Note: the PDK is modified. The flow below ran on IHP SG13G2 with a modified .lib file, in which the cells' delays, pin capacitances and power were randomly rescaled. The results are therefore not those of the original IHP SG13G2. The other PDK files (.lef, .gds, wire RC) are unchanged.

### src/rtl/count_capture_fifo.sv
// count_capture_fifo
//
// Timestamps rising edges of an event strobe by capturing the free-running
// cycle counter into a small show-ahead FIFO that a host drains through a
// valid/ready interface. Neither the counter nor the event source is ever
// stalled: when the FIFO is full and nothing is leaving, the event is dropped
// and recorded in a sticky overflow flag and a saturating drop counter.
//
// Build option:
//   COUNT_CAPTURE_DELTA_EN - when defined, each entry holds the difference
//     between count_in and the previous accepted timestamp (modulo 2^WIDTH)
//     instead of the absolute counter value.
//
// Ports:
//   clk       in   clock, all state updates on posedge
//   rst       in   asynchronous active-high reset
//   count_in  in   [WIDTH]   free-running counter value
//   event_in  in   event strobe (level), rising edges are captured
//   ts_data   out  [WIDTH]   head-of-FIFO timestamp (show-ahead)
//   ts_valid  out  FIFO non-empty
//   ts_ready  in   consumer accepts head when ts_valid & ts_ready
//   level     out  [$clog2(DEPTH)+1] occupancy 0..DEPTH
//   overflow  out  sticky, at least one event dropped
//   drop_cnt  out  [DROP_W]  saturating dropped-event count
//   ovf_clr   in   synchronous clear of overflow and drop_cnt
module count_capture_fifo #(
  parameter int WIDTH  = 32,
  parameter int DEPTH  = 8,
  parameter int DROP_W = 8
) (
  input  logic                       clk,
  input  logic                       rst,
  input  logic [WIDTH-1:0]           count_in,
  input  logic                       event_in,
  output logic [WIDTH-1:0]           ts_data,
  output logic                       ts_valid,
  input  logic                       ts_ready,
  output logic [$clog2(DEPTH):0]     level,
  output logic                       overflow,
  output logic [DROP_W-1:0]          drop_cnt,
  input  logic                       ovf_clr
);

  localparam int AW = $clog2(DEPTH);
  localparam int LW = AW + 1;

  logic [WIDTH-1:0]  mem [DEPTH];
  logic [AW-1:0]     wr_ptr;
  logic [AW-1:0]     rd_ptr;
  logic [LW-1:0]     level_q;
  logic              event_d;
  logic              overflow_q;
  logic [DROP_W-1:0] drop_q;

  logic              edge_det;
  logic              full;
  logic              empty;
  logic              pop;
  logic              push;
  logic              drop;
  logic [WIDTH-1:0]  wr_data;

  assign edge_det = event_in & ~event_d;
  assign full     = (level_q == LW'(DEPTH));
  assign empty    = (level_q == '0);
  assign pop      = ~empty & ts_ready;
  // A full FIFO can still accept an edge when the head leaves on the same
  // clock; the write lands in the slot being vacated.
  assign push     = edge_det & (~full | pop);
  assign drop     = edge_det & full & ~pop;

`ifdef COUNT_CAPTURE_DELTA_EN
  logic [WIDTH-1:0] prev_ts;

  assign wr_data = count_in - prev_ts;

  // Only accepted pushes advance the reference, so the popped deltas always
  // sum to the absolute time of the last stored event.
  always_ff @(posedge clk or posedge rst) begin
    if (rst) begin
      prev_ts <= '0;
    end else if (push) begin
      prev_ts <= count_in;
    end
  end
`else
  assign wr_data = count_in;
`endif

  // Storage needs no reset: ts_data is only meaningful while ts_valid=1.
  always_ff @(posedge clk) begin
    if (push) begin
      mem[wr_ptr] <= wr_data;
    end
  end

  always_ff @(posedge clk or posedge rst) begin
    if (rst) begin
      event_d <= 1'b0;
      wr_ptr  <= '0;
      rd_ptr  <= '0;
      level_q <= '0;
    end else begin
      event_d <= event_in;
      if (push) begin
        wr_ptr <= wr_ptr + AW'(1);
      end
      if (pop) begin
        rd_ptr <= rd_ptr + AW'(1);
      end
      if (push && !pop) begin
        level_q <= level_q + LW'(1);
      end else if (pop && !push) begin
        level_q <= level_q - LW'(1);
      end
    end
  end

  // A drop in the same cycle as ovf_clr wins and restarts the count at 1.
  always_ff @(posedge clk or posedge rst) begin
    if (rst) begin
      overflow_q <= 1'b0;
      drop_q     <= '0;
    end else if (drop) begin
      overflow_q <= 1'b1;
      if (ovf_clr) begin
        drop_q <= DROP_W'(1);
      end else if (drop_q != {DROP_W{1'b1}}) begin
        drop_q <= drop_q + DROP_W'(1);
      end
    end else if (ovf_clr) begin
      overflow_q <= 1'b0;
      drop_q     <= '0;
    end
  end

  assign ts_data  = mem[rd_ptr];
  assign ts_valid = ~empty;
  assign level    = level_q;
  assign overflow = overflow_q;
  assign drop_cnt = drop_q;

endmodule
### config.mk
export PLATFORM = ihp-sg13g2
export DESIGN_NAME = count_capture_fifo
export DESIGN_NICKNAME = d
export VERILOG_FILES = /design/src/rtl/count_capture_fifo.sv
export SDC_FILE = /design/constraint.sdc
export NUM_CORES = 1
export LEC_CHECK = 0
export ABC_AREA = 1
export BUFFER_PORTS_ARGS = -buffer_cell sg13g2_buf_2
export CAP_MARGIN = 20
export CORE_UTILIZATION = 50
export DETAILED_ROUTE_END_ITERATION = 10
export LIB_FILES = /design/modified/sg13g2_stdcell_typ_1p20V_25C.lib
export PLACE_DENSITY = 0.7
export SLEW_MARGIN = 20
export SYNTH_ARGS = -nofsm -noshare
export SYNTH_HDL_FRONTEND = slang
export SYNTH_SLANG_ARGS = --single-unit
### constraint.sdc
create_clock -name clk -period 4.2 [get_ports clk]
set_input_delay 0.84 -clock clk [delete_from_list [all_inputs] [get_ports clk]]
set_output_delay 0.84 -clock clk [all_outputs]
set_load 0.005 [all_outputs]
### ihp-sg13g2_excerpts/config.mk
# Some lines of ihp-sg13g2/config.mk
# A value set with ?= is a default, which the design's own settings replace.
export DONT_USE_CELLS += \
sg13g2_lgcp_1 \
sg13g2_sighold \
sg13g2_slgcp_1 \
sg13g2_dfrbp_2
export CORE_MARGIN ?= 17.5
export PLACE_DENSITY ?= 0.65
export MIN_ROUTING_LAYER    ?= Metal2
export MAX_ROUTING_LAYER    ?= Metal5
### ihp-sg13g2_excerpts/tech.lef
# Some lines of ihp-sg13g2/lef/sg13g2_tech.lef
LAYER Metal1
  TYPE ROUTING ;
  DIRECTION HORIZONTAL ;
  PITCH 0.42 ;
  WIDTH 0.16 ;
END Metal1
LAYER Metal2
  TYPE ROUTING ;
  DIRECTION VERTICAL ;
  PITCH 0.48 ;
  WIDTH 0.20 ;
END Metal2
LAYER Metal3
  TYPE ROUTING ;
  DIRECTION HORIZONTAL ;
  PITCH 0.42 ;
  WIDTH 0.20 ;
END Metal3
LAYER Metal4
  TYPE ROUTING ;
  DIRECTION VERTICAL ;
  PITCH 0.48 ;
  WIDTH 0.20 ;
END Metal4
LAYER Metal5
  TYPE ROUTING ;
  DIRECTION HORIZONTAL ;
  PITCH 0.42 ;
  WIDTH 0.20 ;
END Metal5
# Some lines of ihp-sg13g2/lef/sg13g2_stdcell.lef
SITE CoreSite
  CLASS CORE ;
  SIZE 0.48 BY 3.78 ;
END CoreSite
### ihp-sg13g2_excerpts/setRC.tcl
# Some lines of ihp-sg13g2/setRC.tcl
# kohm/um and pF/um, for estimates until the routed wires are extracted.
set_layer_rc -layer Metal2 -resistance 2.53519E-03 -capacitance 1.69121E-04
set_layer_rc -layer Metal3 -resistance 1.54329E-03 -capacitance 1.82832E-04
set_layer_rc -layer Metal4 -resistance 6.31424E-04 -capacitance 1.66454E-04
set_layer_rc -layer Metal5 -resistance 6.84051E-04 -capacitance 8.57431E-05
set_wire_rc -signal -resistance 2.07259E-03 -capacitance 1.73072E-04
set_wire_rc -clock -resistance 2.48603E-03 -capacitance 1.44812E-04
### ihp-sg13g2_excerpts/modified/cells.lib
/* Modified .lib (not the original IHP SG13G2 values) */
/* Excerpt of the modified library that the flow read. It holds, for a selection of cell families,
   the type with the most total area after synthesis of the first run. It also covers part of the
   worst setup path after layout of the first run. Delay tables are given for some arcs of that
   path, cut to the rows and columns near its slews and loads. Where several tables fit an arc's
   edges, the slowest sets its delay; tables that set no delay on this path are left out. The other
   tables are samples, cut to their first index points. Everything else is left out. */
/* /design/modified/sg13g2_stdcell_typ_1p20V_25C.lib (modified) */
library (sg13g2_stdcell_typ_1p20V_25C) {
  delay_model : table_lookup;
  capacitive_load_unit (1,pf);
  leakage_power_unit : "1pW";
  time_unit : "1ns";
  voltage_unit : "1V";
  nom_voltage : 1.2;
  power_lut_template (POWER_7x7ds1) {
    variable_1 : input_transition_time;
    variable_2 : total_output_net_capacitance;
  }
  lu_table_template (TIMING_DELAY_7x7ds1) {
    variable_1 : input_net_transition;
    variable_2 : total_output_net_capacitance;
  }
  power_lut_template (passive_POWER_7x1ds1) {
    variable_1 : input_transition_time;
  }
  cell (sg13g2_a21oi_1) {
    area : 9.072;
    pin (Y) {
      direction : "output";
      function : "!((A1*A2)+B1)";
      timing () {
        related_pin : "B1";
        timing_sense : negative_unate;
        timing_type : combinational;
        when : "(A1 * !A2)";
        cell_rise (TIMING_DELAY_7x7ds1) {
          index_1 ("0.0186, 0.0966");
          index_2 ("0.001, 0.0234, 0.039");
          values ( \
            "0.0681478, 0.273938, 0.413428", \
            "0.11007, 0.328203, 0.468075" \
          );
        }
      }
    }
    pin (A1) {
      direction : "input";
      capacitance : 0.00232072;
      rise_capacitance : 0.00229916;
      fall_capacitance : 0.00234228;
    }
    pin (A2) {
      direction : "input";
      capacitance : 0.00234811;
      rise_capacitance : 0.00238378;
      fall_capacitance : 0.00231243;
    }
    pin (B1) {
      direction : "input";
      capacitance : 0.00221628;
      rise_capacitance : 0.00227058;
      fall_capacitance : 0.002162;
    }
  }
  cell (sg13g2_a221oi_1) {
    area : 14.5152;
    cell_leakage_power : 186.27;
    pin (Y) {
      direction : "output";
      function : "!((A1*A2)+(B1*B2)+C1)";
    }
    pin (A1) {
      direction : "input";
      capacitance : 0.00228424;
      rise_capacitance : 0.00226476;
      fall_capacitance : 0.00230372;
    }
    pin (A2) {
      direction : "input";
      capacitance : 0.0023119;
      rise_capacitance : 0.00234909;
      fall_capacitance : 0.00227473;
    }
    pin (B1) {
      direction : "input";
      capacitance : 0.00225189;
      rise_capacitance : 0.00224548;
      fall_capacitance : 0.00225829;
    }
    pin (B2) {
      direction : "input";
      capacitance : 0.00232585;
      rise_capacitance : 0.00237564;
      fall_capacitance : 0.00227607;
    }
    pin (C1) {
      direction : "input";
      capacitance : 0.00219904;
      rise_capacitance : 0.00225869;
      fall_capacitance : 0.00213939;
    }
  }
  cell (sg13g2_a22oi_1) {
    area : 10.8486;
    pin (Y) {
      direction : "output";
      function : "!((A1*A2)+(B1*B2))";
      timing () {
        related_pin : "B2";
        timing_sense : negative_unate;
        timing_type : combinational;
        when : "(A1 * !A2)";
        cell_rise (TIMING_DELAY_7x7ds1) {
          index_1 ("0.0966, 0.174, 0.3294");
          index_2 ("0.001, 0.0234");
          values ( \
            "0.118146, 0.333646", \
            "0.145376, 0.385568", \
            "0.182165, 0.477797" \
          );
        }
      }
    }
    pin (A1) {
      direction : "input";
      capacitance : 0.00238978;
      rise_capacitance : 0.00237204;
      fall_capacitance : 0.00240752;
    }
    pin (A2) {
      direction : "input";
      capacitance : 0.00238368;
      rise_capacitance : 0.00242324;
      fall_capacitance : 0.00234413;
    }
    pin (B1) {
      direction : "input";
      capacitance : 0.00233916;
      rise_capacitance : 0.00244479;
      fall_capacitance : 0.00223354;
    }
    pin (B2) {
      direction : "input";
      capacitance : 0.00232185;
      rise_capacitance : 0.00237067;
      fall_capacitance : 0.00227304;
    }
  }
  cell (sg13g2_and2_1) {
    area : 9.072;
    cell_leakage_power : 211.919;
    pin (X) {
      direction : "output";
      function : "(A*B)";
      timing () {
        related_pin : "A";
        timing_sense : positive_unate;
        timing_type : combinational;
        cell_rise (TIMING_DELAY_7x7ds1) {
          index_1 ("0.0186, 0.0966");
          index_2 ("0.001, 0.0234, 0.039");
          values ( \
            "0.103424, 0.210728, 0.278905", \
            "0.15364, 0.262462, 0.33052" \
          );
        }
      }
    }
    pin (A) {
      direction : "input";
      capacitance : 0.00287309;
      rise_capacitance : 0.00287514;
      fall_capacitance : 0.00287104;
    }
    pin (B) {
      direction : "input";
      capacitance : 0.00286582;
      rise_capacitance : 0.00292613;
      fall_capacitance : 0.0028055;
    }
  }
  cell (sg13g2_buf_2) {
    area : 9.072;
    cell_leakage_power : 234.193;
    pin (X) {
      direction : "output";
      function : "A";
      timing () {
        related_pin : "A";
        timing_sense : positive_unate;
        timing_type : combinational;
        cell_rise (TIMING_DELAY_7x7ds1) {
          index_1 ("0.0966, 0.174");
          index_2 ("0.001, 0.0468, 0.078");
          values ( \
            "0.127171, 0.224023, 0.283478", \
            "0.160117, 0.258983, 0.31853" \
          );
        }
      }
    }
    pin (A) {
      direction : "input";
      capacitance : 0.00269784;
      rise_capacitance : 0.00274289;
      fall_capacitance : 0.00265279;
    }
  }
  cell (sg13g2_dfrbpq_1) {
    area : 48.9888;
    cell_leakage_power : 490.095;
    pin (Q) {
      direction : "output";
      function : "IQ";
      timing () {
        related_pin : "CLK";
        timing_sense : non_unate;
        timing_type : rising_edge;
        cell_fall (TIMING_DELAY_7x7ds1) {
          index_1 ("0.0186, 0.0966");
          index_2 ("0.001, 0.0234");
          values ( \
            "0.223713, 0.303221", \
            "0.278246, 0.357937" \
          );
        }
      }
    }
    pin (CLK) {
      direction : "input";
      capacitance : 0.00232653;
      rise_capacitance : 0.00249425;
      fall_capacitance : 0.00213085;
      internal_power () {
        rise_power (passive_POWER_7x1ds1) {
          index_1 ("0.0186, 0.0966");
          values ( \
            "0.0176749, 0.0170568" \
          );
        }
      }
    }
    pin (D) {
      direction : "input";
      capacitance : 0.00119248;
      rise_capacitance : 0.00118401;
      fall_capacitance : 0.00120096;
    }
    pin (RESET_B) {
      direction : "input";
      capacitance : 0.00427279;
      rise_capacitance : 0.00428114;
      fall_capacitance : 0.00426584;
    }
    ff (IQ,IQN) {
      clear : "RESET_B'";
      clocked_on : "CLK";
      next_state : "D";
    }
  }
  cell (sg13g2_inv_1) {
    area : 5.4432;
    cell_leakage_power : 61.1131;
    pin (Y) {
      direction : "output";
      function : "!(A)";
      timing () {
        related_pin : "A";
        timing_sense : negative_unate;
        timing_type : combinational;
        cell_rise (TIMING_DELAY_7x7ds1) {
          index_1 ("0.0186, 0.0966, 0.174");
          index_2 ("0.0234, 0.039, 0.0648");
          values ( \
            "0.083199, 0.125574, 0.195525", \
            "0.124831, 0.168895, 0.239072", \
            "0.157809, 0.207012, 0.280234" \
          );
        }
      }
    }
    pin (A) {
      direction : "input";
      capacitance : 0.00243733;
      rise_capacitance : 0.00248132;
      fall_capacitance : 0.00239335;
    }
  }
  cell (sg13g2_mux2_1) {
    area : 18.144;
    cell_leakage_power : 256.193;
    pin (X) {
      direction : "output";
      function : "(!S*A0)+(S*A1)";
      timing () {
        related_pin : "A0";
        timing_sense : positive_unate;
        timing_type : combinational;
        cell_rise (TIMING_DELAY_7x7ds1) {
          index_1 ("0.0186, 0.0966");
          index_2 ("0.001, 0.0234, 0.039");
          values ( \
            "0.0777625, 0.147273, 0.190965", \
            "0.112718, 0.182556, 0.226343" \
          );
        }
      }
    }
    pin (A0) {
      direction : "input";
      capacitance : 0.00239127;
      rise_capacitance : 0.00242779;
      fall_capacitance : 0.00235475;
    }
    pin (A1) {
      direction : "input";
      capacitance : 0.00248076;
      rise_capacitance : 0.00251713;
      fall_capacitance : 0.0024444;
    }
    pin (S) {
      direction : "input";
      capacitance : 0.00434327;
      rise_capacitance : 0.00438307;
      fall_capacitance : 0.00430347;
    }
  }
  cell (sg13g2_nand2_1) {
    area : 7.2576;
    cell_leakage_power : 69.8712;
    pin (Y) {
      direction : "output";
      function : "!(A*B)";
      timing () {
        related_pin : "A";
        timing_sense : negative_unate;
        timing_type : combinational;
        cell_rise (TIMING_DELAY_7x7ds1) {
          index_1 ("0.0186, 0.0966");
          index_2 ("0.001, 0.0234");
          values ( \
            "0.0288519, 0.110313", \
            "0.0555061, 0.164482" \
          );
        }
      }
      internal_power () {
        related_pin : "B";
        rise_power (POWER_7x7ds1) {
          index_1 ("0.0186, 0.0966");
          index_2 ("0.001, 0.0234, 0.039");
          values ( \
            "0.0020716, 0.00222829, 0.00220208", \
            "0.00190959, 0.00208372, 0.00208924" \
          );
        }
      }
    }
    pin (A) {
      direction : "input";
      capacitance : 0.00337654;
      rise_capacitance : 0.00342534;
      fall_capacitance : 0.00332774;
    }
    pin (B) {
      direction : "input";
      capacitance : 0.0034844;
      rise_capacitance : 0.00362236;
      fall_capacitance : 0.00334643;
    }
  }
  cell (sg13g2_nor2_1) {
    area : 7.2576;
    cell_leakage_power : 70.485;
    pin (Y) {
      direction : "output";
      function : "!(A+B)";
      timing () {
        related_pin : "A";
        timing_sense : negative_unate;
        timing_type : combinational;
        cell_rise (TIMING_DELAY_7x7ds1) {
          index_1 ("0.0186, 0.0966, 0.174");
          index_2 ("0.001, 0.0234, 0.039");
          values ( \
            "0.0562102, 0.231709, 0.352013", \
            "0.0879182, 0.273414, 0.394122", \
            "0.105147, 0.309803, 0.432051" \
          );
        }
      }
    }
    pin (A) {
      direction : "input";
      capacitance : 0.00273661;
      rise_capacitance : 0.00271096;
      fall_capacitance : 0.00276226;
    }
    pin (B) {
      direction : "input";
      capacitance : 0.00262715;
      rise_capacitance : 0.00269349;
      fall_capacitance : 0.00256081;
    }
  }
  cell (sg13g2_o21ai_1) {
    area : 9.072;
    cell_leakage_power : 179.829;
    pin (Y) {
      direction : "output";
      function : "!((A1+A2)*B1)";
      timing () {
        related_pin : "B1";
        timing_sense : negative_unate;
        timing_type : combinational;
        when : "(!A1 * A2)";
        cell_fall (TIMING_DELAY_7x7ds1) {
          index_1 ("0.174, 0.3294");
          index_2 ("0.001, 0.0234");
          values ( \
            "0.07171, 0.228457", \
            "0.0879503, 0.288312" \
          );
        }
      }
      internal_power () {
        related_pin : "B1";
        rise_power (POWER_7x7ds1) {
          index_1 ("0.0186, 0.0966");
          index_2 ("0.001, 0.0234");
          values ( \
            "0.0027273, 0.00355435", \
            "0.00248032, 0.00317425" \
          );
        }
      }
    }
    pin (A1) {
      direction : "input";
      capacitance : 0.00343898;
      rise_capacitance : 0.00353346;
      fall_capacitance : 0.0033445;
    }
    pin (A2) {
      direction : "input";
      capacitance : 0.00340741;
      rise_capacitance : 0.00359809;
      fall_capacitance : 0.00321673;
    }
    pin (B1) {
      direction : "input";
      capacitance : 0.00327382;
      rise_capacitance : 0.00336561;
      fall_capacitance : 0.00318203;
    }
  }
  cell (sg13g2_tiehi) {
    area : 7.2576;
    cell_leakage_power : 56.3241;
    pin (L_HI) {
      direction : "output";
      function : "1";
    }
  }
  cell (sg13g2_xnor2_1) {
    area : 14.5152;
    cell_leakage_power : 169.447;
    pin (Y) {
      direction : "output";
      function : "!(A^B)";
      timing () {
        related_pin : "A";
        timing_sense : non_unate;
        timing_type : combinational;
        cell_rise (TIMING_DELAY_7x7ds1) {
          index_1 ("0.0186, 0.0966, 0.174");
          index_2 ("0.001, 0.0234");
          values ( \
            "0.0641874, 0.21997", \
            "0.0966866, 0.257928", \
            "0.116876, 0.290713" \
          );
        }
      }
    }
    pin (A) {
      direction : "input";
      capacitance : 0.00427256;
      rise_capacitance : 0.00429778;
      fall_capacitance : 0.00424734;
    }
    pin (B) {
      direction : "input";
      capacitance : 0.00386712;
      rise_capacitance : 0.0038833;
      fall_capacitance : 0.00385093;
    }
  }
}
(results with the modified .lib)
# [Word level (Yosys, flattened, before mapping)]
# Memories as Yosys holds them, arrays and structs flattened.
# Index checks and enable logic that the tools add are counted.
[totals] regBits=20 latch_bits=0 ramBits=256 romBits=0 output_inout_bits=46 wordCells=43 n_memories=1
[mem_list] memory="mem" depth=8 word_bits=32 rd=1 rd_clocked_by_memory_dff=0 write_ports=1 line_no="47" rtl="logic [WIDTH-1:0] mem [DEPTH];"
[classes] addsub=5 multipliers=0 n_div=0 order_cmp=0 n_eq_ne=2 shifts=0 n_mux=10 bitwise_logic=10 n_reduce_logical=9
[ops] op="8-bit 2-to-1 mux" n=4
[ops] op="8-bit by 1-bit adder with 8-bit output, second input constant" n=1
[ops] op="4-bit 2-to-1 mux" n=2
[ops] op="8-bit inequality test, second input constant" n=1
[ops] op="3-bit by 1-bit adder with 3-bit output, second input constant" n=2
[ops] op="2-bit nonzero test" n=3
[ops] op="1-bit AND" n=5
[ops] op="4-bit by 1-bit adder with 4-bit output, second input constant" n=1
[ops] op="4-bit equality test, second input constant" n=1
[ops] op="4-bit zero test" n=1
[ops] op="1-bit 2-to-1 mux" n=4
[ops] op="1-bit inverter" n=4
[ops] op="4-bit by 1-bit subtractor with 4-bit output, second input constant" n=1
[ops] op="1-bit logical AND" n=2
[ops] op="1-bit zero test" n=2
[ops] op="2-bit AND reduction" n=1
[ops] op="1-bit OR" n=1

# [Logic depth before layout (Yosys ltp)]
# Gate-level depths: netlist of the first run.
[depth] word_depth=9 mapped_depth=12 mapped_depth_nobuf=12

# [Worst setup path before layout of the first run]
# Ideal clock, no wire load.
[synth_timing] kind="input to register" startpoint="input port event_in" endpoint="register level_q[3] (netlist: level[3])" setup_ps=178 arrival_time_ps=1916 path_slack_ps=2106 path_stages=9 path_cell_list="nor2b_2 nor2b_1 nand3_1 a21oi_2 nand2_2 nand2_1 xnor2_1 nand2_1 nand2_1"
[synth_via] elab_chain_cells=5 elab_cells_between_ends=7 classes_between="mux: 1; bitwise: 2; reduce/logical: 4"
[synth_lines] item="start, declared" line_no="34" rtl="input logic event_in,"
[synth_lines] item="1-bit AND (*)" line_no="63" rtl="assign edge_det = event_in & ~event_d;"
[synth_lines] item="1-bit AND (*)" line_no="69" rtl="assign push = edge_det & (~full | pop);"
[synth_lines] item="1-bit zero test" line_no="113" rtl="end else if (pop && !push) begin"
[synth_lines] item="1-bit logical AND" line_no="113"
[synth_lines] item="2-bit nonzero test (no source line)"
[synth_lines] item="end signal, assigned" line_no="112" rtl="level_q <= level_q + LW'(1);"
[synth_lines] item="end signal, assigned" line_no="114" rtl="level_q <= level_q - LW'(1);"
[synth_lines] item="end, declared" line_no="50" rtl="logic [LW-1:0] level_q;"
# Mark *: on every way between the ends. The rest lies on a longest branch, timed or not.
# A chain may end at the register's enable or synchronous reset.

# [Final worst setup path of the first run]
[layout_timing] startpoint="register rd_ptr[1]" endpoint="output port ts_data[27]"
[layout_via] elab_chain_cells=1
[layout_lines] item="start, declared" line_no="49" rtl="logic [AW-1:0] rd_ptr;"
[layout_lines] item="start signal, assigned" line_no="109" rtl="rd_ptr <= rd_ptr + AW'(1);"
[layout_lines] item="memory 8 x 32 bit"
[layout_lines] item="end, declared" line_no="35" rtl="output logic [WIDTH-1:0] ts_data,"
# No other way between the ends.

# [The excerpt's cells in the synthesized netlist of the first run]
[synth_cell_usage] cell_type="dfrbpq_1" n=276 total_area_um2=13520.9
[synth_cell_usage] cell_type="o21ai_1" n=281 total_area_um2=2549.2
[synth_cell_usage] cell_type="nand2_1" n=283 total_area_um2=2053.9
[synth_cell_usage] cell_type="a221oi_1" n=57 total_area_um2=827.4
[synth_cell_usage] cell_type="buf_2" n=53 total_area_um2=480.8
[synth_cell_usage] cell_type="inv_1" n=70 total_area_um2=381.0
[synth_cell_usage] cell_type="mux2_1" n=17 total_area_um2=308.4
[synth_cell_usage] cell_type="a22oi_1" n=28 total_area_um2=303.8
[synth_cell_usage] cell_type="a21oi_1" n=28 total_area_um2=254.0
[synth_cell_usage] cell_type="xnor2_1" n=9 total_area_um2=130.6
[synth_cell_usage] cell_type="nor2_1" n=14 total_area_um2=101.6
[synth_cell_usage] cell_type="and2_1" n=1 total_area_um2=9.1
[synth_cell_usage] cell_type="tiehi" n=1 total_area_um2=7.3
[synth_cell_usage] cell_type="types not in the excerpt (15)" n=192 total_area_um2=1799.9
[synth_cell_usage] cell_type="total" n=1310 total_area_um2=22727.9

# [Worst setup path after layout of the first run, arc by arc]
# With extracted wires. A load is pins plus wire; the timer also models wire resistance, so a delay can differ from the table's value at that load.
[layout_launch] kind="register to output" launch_clk_at_ns=0.4542
[layout_path_arcs] cell_type="dfrbpq_1" arc="CLK to Q" edges="rise to fall" wire_delay_in_ns=0.0000 input_transition_ns=0.0358 fanout=3 output_load_pF=0.0136 arc_delay_ns=0.2805 t_out_ns=0.7346
[layout_path_arcs] cell_type="inv_1" arc="A to Y" edges="fall to rise" wire_delay_in_ns=0.0002 input_transition_ns=0.0725 fanout=6 output_load_pF=0.0268 arc_delay_ns=0.1212 t_out_ns=0.8560
[layout_path_arcs] cell_type="buf_1" arc="A to X" edges="rise to rise" wire_delay_in_ns=0.0002 input_transition_ns=0.1154 fanout=7 output_load_pF=0.0372 arc_delay_ns=0.2620 t_out_ns=1.1183
[layout_path_arcs] cell_type="buf_1" arc="A to X" edges="rise to rise" wire_delay_in_ns=0.0004 input_transition_ns=0.2135 fanout=8 output_load_pF=0.0421 arc_delay_ns=0.3136 t_out_ns=1.4323
[layout_path_arcs] cell_type="buf_1" arc="A to X" edges="rise to rise" wire_delay_in_ns=0.0010 input_transition_ns=0.2408 fanout=8 output_load_pF=0.0480 arc_delay_ns=0.3429 t_out_ns=1.7762
[layout_path_arcs] cell_type="buf_1" arc="A to X" edges="rise to rise" wire_delay_in_ns=0.0020 input_transition_ns=0.2730 fanout=8 output_load_pF=0.0398 arc_delay_ns=0.3217 t_out_ns=2.0999
[layout_path_arcs] cell_type="o21ai_1" arc="B1 to Y" edges="rise to fall" wire_delay_in_ns=0.0009 input_transition_ns=0.2288 fanout=1 output_load_pF=0.0029 arc_delay_ns=0.0917 t_out_ns=2.1925
[layout_path_arcs] cell_type="a21oi_1" arc="B1 to Y" edges="fall to rise" wire_delay_in_ns=0.0000 input_transition_ns=0.0718 fanout=1 output_load_pF=0.0085 arc_delay_ns=0.1684 t_out_ns=2.3608
[layout_path_arcs] cell_type="a221oi_1" arc="C1 to Y" edges="rise to fall" wire_delay_in_ns=0.0001 input_transition_ns=0.1533 fanout=1 output_load_pF=0.0034 arc_delay_ns=0.1071 t_out_ns=2.4681
[layout_path_arcs] cell_type="a22oi_1" arc="B2 to Y" edges="fall to rise" wire_delay_in_ns=0.0000 input_transition_ns=0.1418 fanout=1 output_load_pF=0.0054 arc_delay_ns=0.1793 t_out_ns=2.6474
[layout_path_arcs] cell_type="buf_2" arc="A to X" edges="rise to rise" wire_delay_in_ns=0.0000 input_transition_ns=0.1706 fanout=1 output_load_pF=0.0106 arc_delay_ns=0.1793 t_out_ns=2.8268
[layout_capture] arrival_time_ns=2.8270 required_ns=3.3600 path_slack_ns=0.5330

(results with the modified .lib)
==> run summary, run 1 <==
The pin count of the biggest net entering global routing is 9. The cell with the most instances after synthesis is sg13g2_nand2_1. The synthesized netlist cell count is 1,310. STA classifies the critical path startpoint as a flop. The dominant cell type by area after synthesis is sg13g2_dfrbpq_1. The setup TNS came out at 0 ps. The number of inserted diodes is 0. The fraction of post-synthesis cell area in the top cell type by area came out at 59.49%. The well tap count came out at 0.

Global routing used 9.435% of the available tracks across all layers. For this run the aggregate overflow at the end of global routing stands at 0. The clock tree skew after final layout is 6.693 ps.

The count of final hold-check violations came out at 0. The die covers 61,610 µm². Wires add up to 43,600 µm.

The highest-delay cell along the critical path is sg13g2_buf_1. The remaining design rule violation count came out at 0. The slew at the pin closest to its max-slew limit is 693.5 ps. The worst-skew pair later-pin latency came out at 450 ps.

The vertical die dimension is 248.2 µm. The number of max-fanout violations in the final report came out at 0. Yosys attributes the largest share of cell area to sg13g2_dfrbpq_1, sg13g2_o21ai_1, sg13g2_nand2_1. The placement-stage cell area is 25,510 µm². TritonCTS built the clock tree. The number of vias per cell is 5.815. The per-cell routed wire length is 25.06 µm.

The data required time of the worst path came out at 3360 ps. In this run the worst hold path is classified as flop to flop. The period utilization came out at 87.31%. The netlist uses 28 different library cells. Setup repair after global routing left no endpoint under its margin. The core region is 45,010 µm². The initial antenna violation count came to 0.

The synthesized flop and latch total came out at 276. The number of gates resized after CTS was 0. The cell family contributing the most delay on the critical path is buffers and inverters. The mean area per synthesized cell is 17.35 µm².

Port buffering added 82 buffers. Cells with a size suffix above 1 make up 8.736% of the layout. The clock passes through at most 3 buffers. The clock transition at the registers of the reported paths came out at 40 ps. The worst IR drop on VDD came out at 23.42 mV. The global-route wire length before repair is 69,250 µm. The total CTS buffers came out at 44. The number of violations reported at the end of detailed-routing iteration 0 is 546. The final period demand of the worst path is 3667 ps. The number of placement rows is 56. The number of buffer and inverter instances along the worst setup path came out at 6. The growth of design area from synthesis to finish came out at 21.21%. The most used flip-flop cell after synthesis is sg13g2_dfrbpq_1. In this run the power density over the cells is 473.9 nW/µm². The area of the mapped netlist is 22,730 µm². Static timing analysis puts the maximum clock frequency at 272.7 MHz. The leakage power figure is 1.262 µW. The final max-slew violation count came to 0. STA classifies the critical path endpoint as an output pin. The remaining number of nets flagged by the antenna check after routing is 0. The number of vias in the routed layout came out at 10,120. The register area share after synthesis came out at 59.49%. The data arrival time of the critical path came out at 2830 ps. The signal on the critical path passes through inv_1 > buf_1 > buf_1 > buf_1 > buf_1 > o21ai_1 > a21oi_1 > a221oi_1 > a22oi_1 > buf_2. The boundary pin count is 83. The post-CTS repair timing setup buffer count is 0. Routability-driven placement finished with a final weighted congestion of 0.4695. The most numerous cell type found on the critical path is sg13g2_buf_1. The via count of the first global-routing pass is 10,530. The number of warnings printed during yosys synthesis is 1.

The count of nets after finishing is 1,773. The tree is rooted in a sg13g2_buf_8. The detailed placer's ending HPWL is 32,340 µm.

In this run the tightest slew margin relative to its limit is 72.34%. Max-cap violations in this run came to 0. The number of sinks on the clock net is 276. Setup violations remaining at the end of the flow were counted as 0.

The level count of the clock H-tree is 3. The largest stage delay on the critical path came out at 340 ps. The run finished with clean final reports.

The setup path with the least slack is of type flop to output pin. Along the worst path, the maximum fanout reaches 8. The post-cts hold buffer count came out at 0. After routing the design area is 27,550 µm². The number of detailed-route iterations in the first pass is 4. By count the netlist is led by sg13g2_nand2_1, sg13g2_o21ai_1, sg13g2_dfrbpq_1. The worst hold-check slack is 410.8 ps. The starting utilization of the core area is 50.50%. The die boundary width is 248.2 µm.
[layout by cell type (no fill, tap or decap), types with 2 or more instances in the layout]
| cell type | count |
|---|---|
| sg13g2_xnor2_1 | 9 |
| sg13g2_nand2b_1 | 70 |
| sg13g2_buf_8 | 9 |
| sg13g2_nor2b_1 | 6 |
| sg13g2_nand3_1 | 42 |
| sg13g2_nand2_1 | 283 |
| sg13g2_buf_16 | 40 |
| sg13g2_tiehi | 256 |
| sg13g2_a221oi_1 | 57 |
| sg13g2_a22oi_1 | 28 |
| sg13g2_inv_1 | 70 |
| sg13g2_nor3_2 | 2 |
| sg13g2_buf_1 | 132 |
| sg13g2_nor3_1 | 3 |
| sg13g2_dfrbpq_1 | 276 |
| sg13g2_o21ai_1 | 281 |
| sg13g2_buf_2 | 87 |
| sg13g2_mux2_1 | 17 |
| sg13g2_a21oi_1 | 28 |
| sg13g2_a21o_1 | 14 |
| sg13g2_nand2_2 | 5 |
| sg13g2_inv_4 | 2 |
| sg13g2_nor2_2 | 3 |
| sg13g2_nor2_1 | 14 |
[final cells by class]
type | instances | area [µm²]
repair buffers | 220 | 1762
inverters | 72 | 399.2
multi-input cells | 866 | 7972
tie cells | 256 | 1858
flip-flops and latches | 276 | 13520
fillers | 2321 | 17460
clock buffers | 49 | 2027
clock inverters | 1 | 10.89
[metrics by stage]
stage          setup WS (ps)  util (%)  power (µW)  cells
6_report               533.0     61.21       13060   1740
5_1_grt                211.9     61.21       13580   1740
4_1_cts                474.6     61.21       13090   1740
3_5_place_dp            1004     56.68       11060   1690
3_3_place_gp            1123     56.66       10970   1689
2_1_floorplan           2106         -       10140   1565
[tightest hold or removal path, delay by kind of cell, from the launching register on]
kind | cells | cell delay, ps
AND/OR/NAND/NOR | 1 | 60
flip-flops | 1 | 260
AO/OA/AOI/OAI | 1 | 50
[power breakdown]
part	switching, µW	internal (µW)
Combinational	1340	1110
Clock	743	1310
Sequential	406	8150
[sequential cells by signal (all words and copies together) (netlist names)]
| name | count |
|---|---|
| mem | 256 |
| drop_cnt | 8 |
| level | 4 |
| rd_ptr | 3 |
| wr_ptr | 3 |
| event_d | 1 |
| overflow | 1 |
[final timing paths]
| path | from | to | slack (ps) | cells past startpoint |
|---|---|---|---|---|
| setup / recovery | rd_ptr[1] | ts_data[27] | 530 | 10 |
| hold / removal | mem[4][9] | mem[4][9] | 410 | 2 |
| setup reg to reg | level[0] | mem[1][31] | 1560 | 10 |
| hold reg to reg | mem[4][9] | mem[4][9] | 410 | 2 |
| max in group asynchronous | rst | wr_ptr[2] | 2620 | 4 |
| min in group asynchronous | rst | drop_cnt[6] | 790 | 2 |
[metal layers]
layer | routed length, µm | vias up | part of all wire (%) | GRT usage, %
Metal2 | 22470 | 4626 | 52 | 22.79
Metal3 | 20040 | 190 | 46 | 15.56
Metal4 | 1089 | 0 | 2.5 | 0.09197
Metal1 | - | 5302 | - | -
Metal5 | 0 | - | 0 | 0
[kinds of logic after synthesis]
kind of cell	count (synthesis)	share of synthesized area [%]
simple gates	431	14.98
compound gates	409	18.16
flops	276	59.49
buf+inv	167	5.405
mux	17	1.357
xor+xnor	9	0.5748
other cells	1	0.03193
No activity file was read; power rests on OpenSTA's default activity.
==> run 2, diff against run 1 <==
- CORE_UTILIZATION: 50 -> 64
- PLACE_DENSITY: 0.7 -> 0.87
(results with the modified .lib)
==> run summary, run 2 (synthesis gave the netlist of run 1 again) <==
The pre-CTS worst setup slack is 1080 ps (+76.37 ps). The start-to-end type of the worst setup path is flop to output pin. The cell count after placement came to 1,694 (+0.24%).

Metal2 is the most crowded layer. The level count of the clock H-tree is 3 (unchanged). The count of fill cells added during filler insertion is 1,337 (-42%). The beginning of the worst register-to-register path is level[0]. The pin count of the biggest net entering global routing came out at 9 (unchanged). The count of nets after finishing is 1,777 (+0.23%).

The number of port buffers was 82 (unchanged). The remaining number of nets flagged by the antenna check after routing came out at 0 (unchanged). The end point of the most critical hold path is mem[4][3]. The per-cell routed wire length came out at 26.21 µm (+4.6%). The detailed placer's ending HPWL was 32,520 µm (+0.56%).

Setup repair after global routing left no endpoint under its margin. The remaining design rule violation count came out at 0 (unchanged). The post-cts hold buffer count is 0 (unchanged). The slew at the pin closest to its max-slew limit came out at 583.6 ps (-109.8 ps).

TritonCTS built the clock tree. The overall routing resource usage is 11.91% (+2.5 points). The flow ran to the end, and the final reports show no timing, DRC or antenna violations.

The number of violations reported at the end of detailed-routing iteration 0 is 717 (+31%). The class of the tightest hold or removal check is flop to flop. The flip-flop count of the largest register, all copies and words added is 256 (unchanged). In this design, the critical path's most frequently occurring cell is sg13g2_buf_1. The number of standard cells in the final layout excluding fillers came out at 1,744 (+0.23%). The period utilization came out at 85.29% (-2.0 points).

The highest clock rate was 279.2 MHz (+2.4%). The count of cells along the worst hold path was 2 (unchanged). The boundary pin count is 83 (unchanged).

The data required time of the worst path was 3360 ps (about the same). The global-route track usage on Metal3 came out at 17.91% (+2.3 points). The core area is 34,850 µm² (-23%).

The number of placement rows is 49 (-13%). The growth of design area from synthesis to finish came out at 21.35%. The die boundary width is 223.5 µm (-10%). The total of cells resized after clock tree synthesis is 0 (unchanged). The fraction of layout instances using a drive strength above 1 came to 8.773% (+0.037 points).

The total CTS buffers came out at 44 (unchanged). The Metal4 track demand over resource in global routing came to 0.4524% (+0.36 points). The global-route wire length before repair came to 71,920 µm (+3.9%). The routability congestion estimate from global placement is 0.5055 (+7.7%). The start point of the worst hold path is mem[4][3]. The signal on the critical path passes through nand2_1 > inv_1 > buf_1 > buf_1 > buf_1 > a221oi_1 > a22oi_1 > buf_2. The well tap count was 0 (unchanged).

The worst setup slack for register-to-register paths is 1490 ps (-70 ps). The die footprint is 49,930 µm² (-19%). The number of sinks on the clock net came out at 276 (unchanged). The clock transition at the registers of the reported paths came to 30 ps (about the same). The register with the most flip-flops in the final layout is mem. The power per standard cell area came to 476.6 nW/µm² (+0.57%).

The clock tree skew after final layout is 12.13 ps (+5.440 ps). The relative slew slack is 76.72% (+4.4 points). The data arrival time of the critical path is 2740 ps (-90 ps). The number of vias per cell came out at 6.136 (+5.5%). The initial antenna violation count came out at 0 (unchanged). The number of vias in the routed layout is 10,700 (+5.8%). The highest net fanout along the worst path came out at 8 (unchanged). In this run the worst setup path begins at rd_ptr[0]. The post-detailed-routing wire length is 45,710 µm (+4.8%). The endpoint class of the critical path is an output pin. The capture point of the worst reg-to-reg path is mem[2][14]. The post-CTS repair timing setup buffer count is 0 (unchanged). The count of final hold-check violations is 0 (unchanged).

The total global routing overflow came to 0 (unchanged). In the layout the commonest cells are sg13g2_nand2_1, sg13g2_o21ai_1, sg13g2_dfrbpq_1, sg13g2_tiehi, sg13g2_buf_1. The max capacitance violation total is 0 (unchanged). The worst IR drop on VDD is 10.78 mV (-54%).

The worst hold-check slack is 412.7 ps (+1.906 ps). The number of max-fanout violations in the final report came to 0 (unchanged). The final period demand of the worst path is 3582 ps (-84.98 ps). The number of cells on the worst reg-to-reg path was 8 (-2).

The number of inserted diodes is 0 (unchanged). The worst-skew pair later-pin latency came to 450 ps (about the same). On the critical path, the stage with the largest delay is an instance of sg13g2_dfrbpq_1. The leakage power figure came out at 0.6789 µW (-46%).

The final max-slew violation count came out at 0 (unchanged). The power consumption is 13,150 µW (+0.69%). The setup TNS came to 0 ps (unchanged). The vertical die dimension is 223.5 µm (-10%). The starting utilization of the core area is 65.22% (+15 points).

The buffer type at the clock tree root is sg13g2_buf_8. The largest stage delay on the critical path came out at 350 ps (about the same). The final setup slack of the worst path came to 618.0 ps (+84.98 ps). The number of failing setup endpoints in the final timing report came out at 0 (unchanged). The Metal2 track demand over resource in global routing came to 30.70% (+7.9 points). STA classifies the critical path startpoint as a flop.

The via count of the first global-routing pass came out at 10,690 (+1.5%). The library cell used most frequently in the layout, excluding fill and tap cells, is sg13g2_nand2_1. The number of detailed-route iterations in the first pass was 5 (+1). The largest buffer count on any clock path came out at 3 (unchanged).
==> run 2: layer usage <==
| layer | wire, µm | up-vias |
|---|---|---|
| Metal3 | 19150 | 397 |
| Metal5 | 10 | - |
| Metal1 | - | 5311 |
| Metal4 | 2461 | 2 |
| Metal2 | 24090 | 4992 |
==> run 2: through the flow <==
| step | util, % | cell area, µm² |
|---|---|---|
| finish | 79.14 | 27580 |
| CTS | 79.14 | 27580 |
| detailed placement | 73.29 | 25540 |
| floorplan | - | 24580 |
| global route | 79.14 | 27580 |
| global placement | 73.29 | 25540 |
==> run 2: cell type report <==
cell class                 count  area, µm²  share of cell area [%]
clock inverter                 1      10.89                 0.03947
multi-input combinational    866       7972                   28.91
timing repair buffer         224       1793                   6.500
tie                          256       1858                   6.736
inverter                      72      399.2                   1.447
clock buffer                  49       2027                   7.348
sequential                   276      13520                   49.02
==> run 2: how the worst max path moves through the flow <==
stage	to	depth (start not counted)
after floorplan	level[3]	9
after global placement	mem[0][3]	10
after detailed placement	mem[0][3]	10
after CTS	ts_data[19]	7
after global routing	ts_data[31]	8
final	ts_data[0]	8
==> run 2: worst max-delay path, delay by kind of cell (launching register included) <==
family | cells | cell delay [ps]
AOI/OAI and AO/OA | 2 | 370
buffers and inverters | 5 | 1320
DFF | 1 | 350
and+or+nand+nor | 1 | 250
==> run 2: report_power, final <==
part           switching [µW]  internal (µW)
clock                     738           1310
sequential                420           8150
combinational            1410           1110
==> run 3, diff against run 2 <==
- CORE_ASPECT_RATIO: not set -> 0.6
(results with the modified .lib)
==> run summary, run 3 (synthesis gave the netlist of run 1 again) <==
The run finished with clean final reports. The share of power burned in registers came out at 65.4% (+0.2 points). The worst-skew pair later-pin latency is 440 ps (about the same). The growth of design area from synthesis to finish is 21.15%. The level count of the clock H-tree came out at 3 (unchanged). The count of final hold-check violations came to 0 (unchanged). The data required time of the worst path is 3360 ps (about the same). The remaining number of nets flagged by the antenna check after routing is 0 (unchanged). The switching power is 2548 µW (-0.92%). The count of fill cells added during filler insertion was 1,360 (+1.7%).

The count of nets after finishing came out at 1,772 (-0.28%). The global-route wire length before repair came to 71,370 µm (-0.77%). The pin count of the biggest net entering global routing was 9 (unchanged). The number of violations reported at the end of detailed-routing iteration 0 came out at 858 (+20%). The commonest non-fill, non-tap cell in the layout is sg13g2_nand2_1. The initial antenna violation count came out at 0 (unchanged).

The power per standard cell area came to 476.4 nW/µm² (about the same). The leakage power figure came out at 0.6840 µW (+0.76%). The number of inserted diodes came out at 0 (unchanged). The highest net fanout along the worst path came to 8 (unchanged).

The highest-delay cell along the critical path is sg13g2_buf_1. The dominant cell type by count on the critical path is sg13g2_buf_1. The worst setup path is launched from a flop.

The relative slew slack is 78.17% (+1.4 points). The number of port buffers is 82 (unchanged). The period utilization came to 88.42% (+3.1 points). Clock tree synthesis selected as its root buffer the cell sg13g2_buf_8.

The largest stage delay on the critical path came to 330 ps (-20 ps). The vertical die dimension was 181.0 µm (-19%). Walking the worst path, the cells encountered are inv_1 > buf_1 > buf_1 > buf_1 > buf_1 > buf_1 > o21ai_1 > a21oi_1 > a221oi_1 > a22oi_1 > buf_2. The data arrival time of the critical path is 2870 ps (+130 ps).

The die footprint came out at 50,360 µm² (+0.87%). The total CTS buffers came out at 44 (unchanged). The boundary pin count is 83 (unchanged).

The total of cells resized after clock tree synthesis is 0 (unchanged). The register with the most flip-flops in the final layout is mem. The number of placement rows is 38 (-22%). The routability congestion estimate from global placement is 0.4651 (-8.0%). Setup repair after global routing left no endpoint under its margin. The number of vias in the routed layout came out at 10,460 (-2.3%). The number of vias per cell was 6.014 (-2.0%). The total global routing overflow is 0 (unchanged).

The final cell area excluding filler cells came out at 27,540 µm² (-0.16%). The number of failing setup endpoints in the final timing report came out at 0 (unchanged). The post-CTS repair timing setup buffer count was 0 (unchanged).

The clock transition at the registers of the reported paths came out at 40 ps (about the same). The design internal power came out at 10,570 µW (about the same). The final core utilization is 78.93% (-0.21 points). The slew at the pin closest to its max-slew limit came out at 547.4 ps (-36.22 ps). The clock tree skew after final layout is 13.26 ps (+1.126 ps). The remaining design rule violation count is 0 (unchanged). The post-cts hold buffer count was 0 (unchanged).

The final period demand of the worst path came to 3714 ps (+131.6 ps). The routed length on Metal4 came out at 1791 µm (-27%). The per-cell routed wire length is 25.73 µm (-1.8%).

The die boundary width was 278.3 µm (+25%). The detailed placer's ending HPWL came out at 32,840 µm (+0.98%). The final max-slew violation count came out at 0 (unchanged). The max capacitance violation total is 0 (unchanged). The core area came out at 34,890 µm² (+0.10%). The critical path is of the flop to output pin type.

The worst IR drop on VDD came out at 6.691 mV (-38%). The via count of the first global-routing pass came out at 10,670 (-0.22%). The power share of the clock group came to 15.7% (about the same). The flip-flop count of the largest register, all copies and words added is 256 (unchanged). The logic gate share of total power was 19.0% (-0.2 points). The post-detailed-routing wire length is 44,740 µm (-2.1%). The uppermost metal layer occupied by signal nets is Metal5. The class of the tightest hold or removal check is flop to flop. The number of detailed-route iterations in the first pass is 5 (unchanged). The number of sinks on the clock net came out at 276 (unchanged). The well tap count came out at 0 (unchanged). TritonCTS built the clock tree. The placement-stage cell area came to 25,500 µm² (-0.17%). The fraction of power spent switching nets is 19.43% (-0.14 points). In the layout the commonest cells are sg13g2_nand2_1, sg13g2_o21ai_1, sg13g2_dfrbpq_1, sg13g2_tiehi, sg13g2_buf_1. The Metal2 layer wirelength in the final routing came out at 23,400 µm (-2.9%). The number of max-fanout violations in the final report came out at 0 (unchanged). The starting utilization of the core area is 65.15% (-0.068 points). The setup TNS came to 0 ps (unchanged). The highest clock rate is 269.3 MHz (-3.5%). The largest buffer count on any clock path was 3 (unchanged).

The fraction of layout instances using a drive strength above 1 is 8.568% (-0.20 points). The overall routing resource usage came out at 11.58% (-0.33 points). The length of routed Metal3 wiring is 19,470 µm (+1.7%). The worst setup path is captured at an output pin.
-- run 3: cell types whose count changed in the layout (fill, tap and decap cells not counted) --
| cell | change |
|---|---|
| sg13g2_buf_2 | -4 |
| sg13g2_buf_1 | -1 |
-- run 3: worst max-delay path: cells and delay by family (launching register included) --
family / cells / cell delay (ps)
buffers and inverters: 7 / 1630
flip-flops: 1 / 290
AO/OA/AOI/OAI: 4 / 510
-- run 3: layout make-up --
| type | instances | area, µm² | share of cell area [%] |
|---|---|---|---|
| sequential | 276 | 13520 | 49.10 |
| clock buffer | 49 | 2027 | 7.360 |
| multi-input combinational | 866 | 7972 | 28.95 |
| timing repair buffer | 219 | 1749 | 6.352 |
| inverter | 72 | 399.2 | 1.450 |
| tie | 256 | 1858 | 6.747 |
| clock inverter | 1 | 10.89 | 0.03953 |
-- run 3: power groups by stage --
stage	clock (µW)	sequential, µW	combinational, µW
final	2050	8580	2490
after global routing	2160	8650	2780
after CTS	2070	8570	2480
after detailed placement	0	8620	2430
after global placement	0	8580	2320
after floorplan	0	8460	1680
-- run 3: routing by layer --
layer	track usage, %	vias to the layer above
Metal5	0	-
Metal4	0.2214	5
Metal3	18.25	326
Metal2	28.87	4836
Metal1	-	5291
-- run 3: path summary, 6_finish.rpt --
check / start / to / slack [ps] / cells past startpoint
min: mem[0][5] / mem[0][5] / 410 / 2
max reg2reg: level[0] / mem[2][31] / 1660 / 8
max: rd_ptr[1] / ts_data[0] / 490 / 11
min reg2reg: mem[0][5] / mem[0][5] / 410 / 2
max in group asynchronous: rst / drop_cnt[2] / 2650 / 4
min in group asynchronous: rst / overflow / 810 / 2
-- run 3: metrics by stage --
stage / total power [µW] / std cells / hold slack [ps] / setup WS [ps]
after global placement: 10900 / 1689 / 394.5 / 1159
after CTS: 13120 / 1739 / 415.1 / 477.0
after global routing: 13600 / 1739 / 435.2 / 250.3
final: 13120 / 1739 / 414.1 / 486.3
after detailed placement: 11050 / 1689 / 399.8 / 1037
after floorplan: 10140 / 1565 / 379.8 / 2106
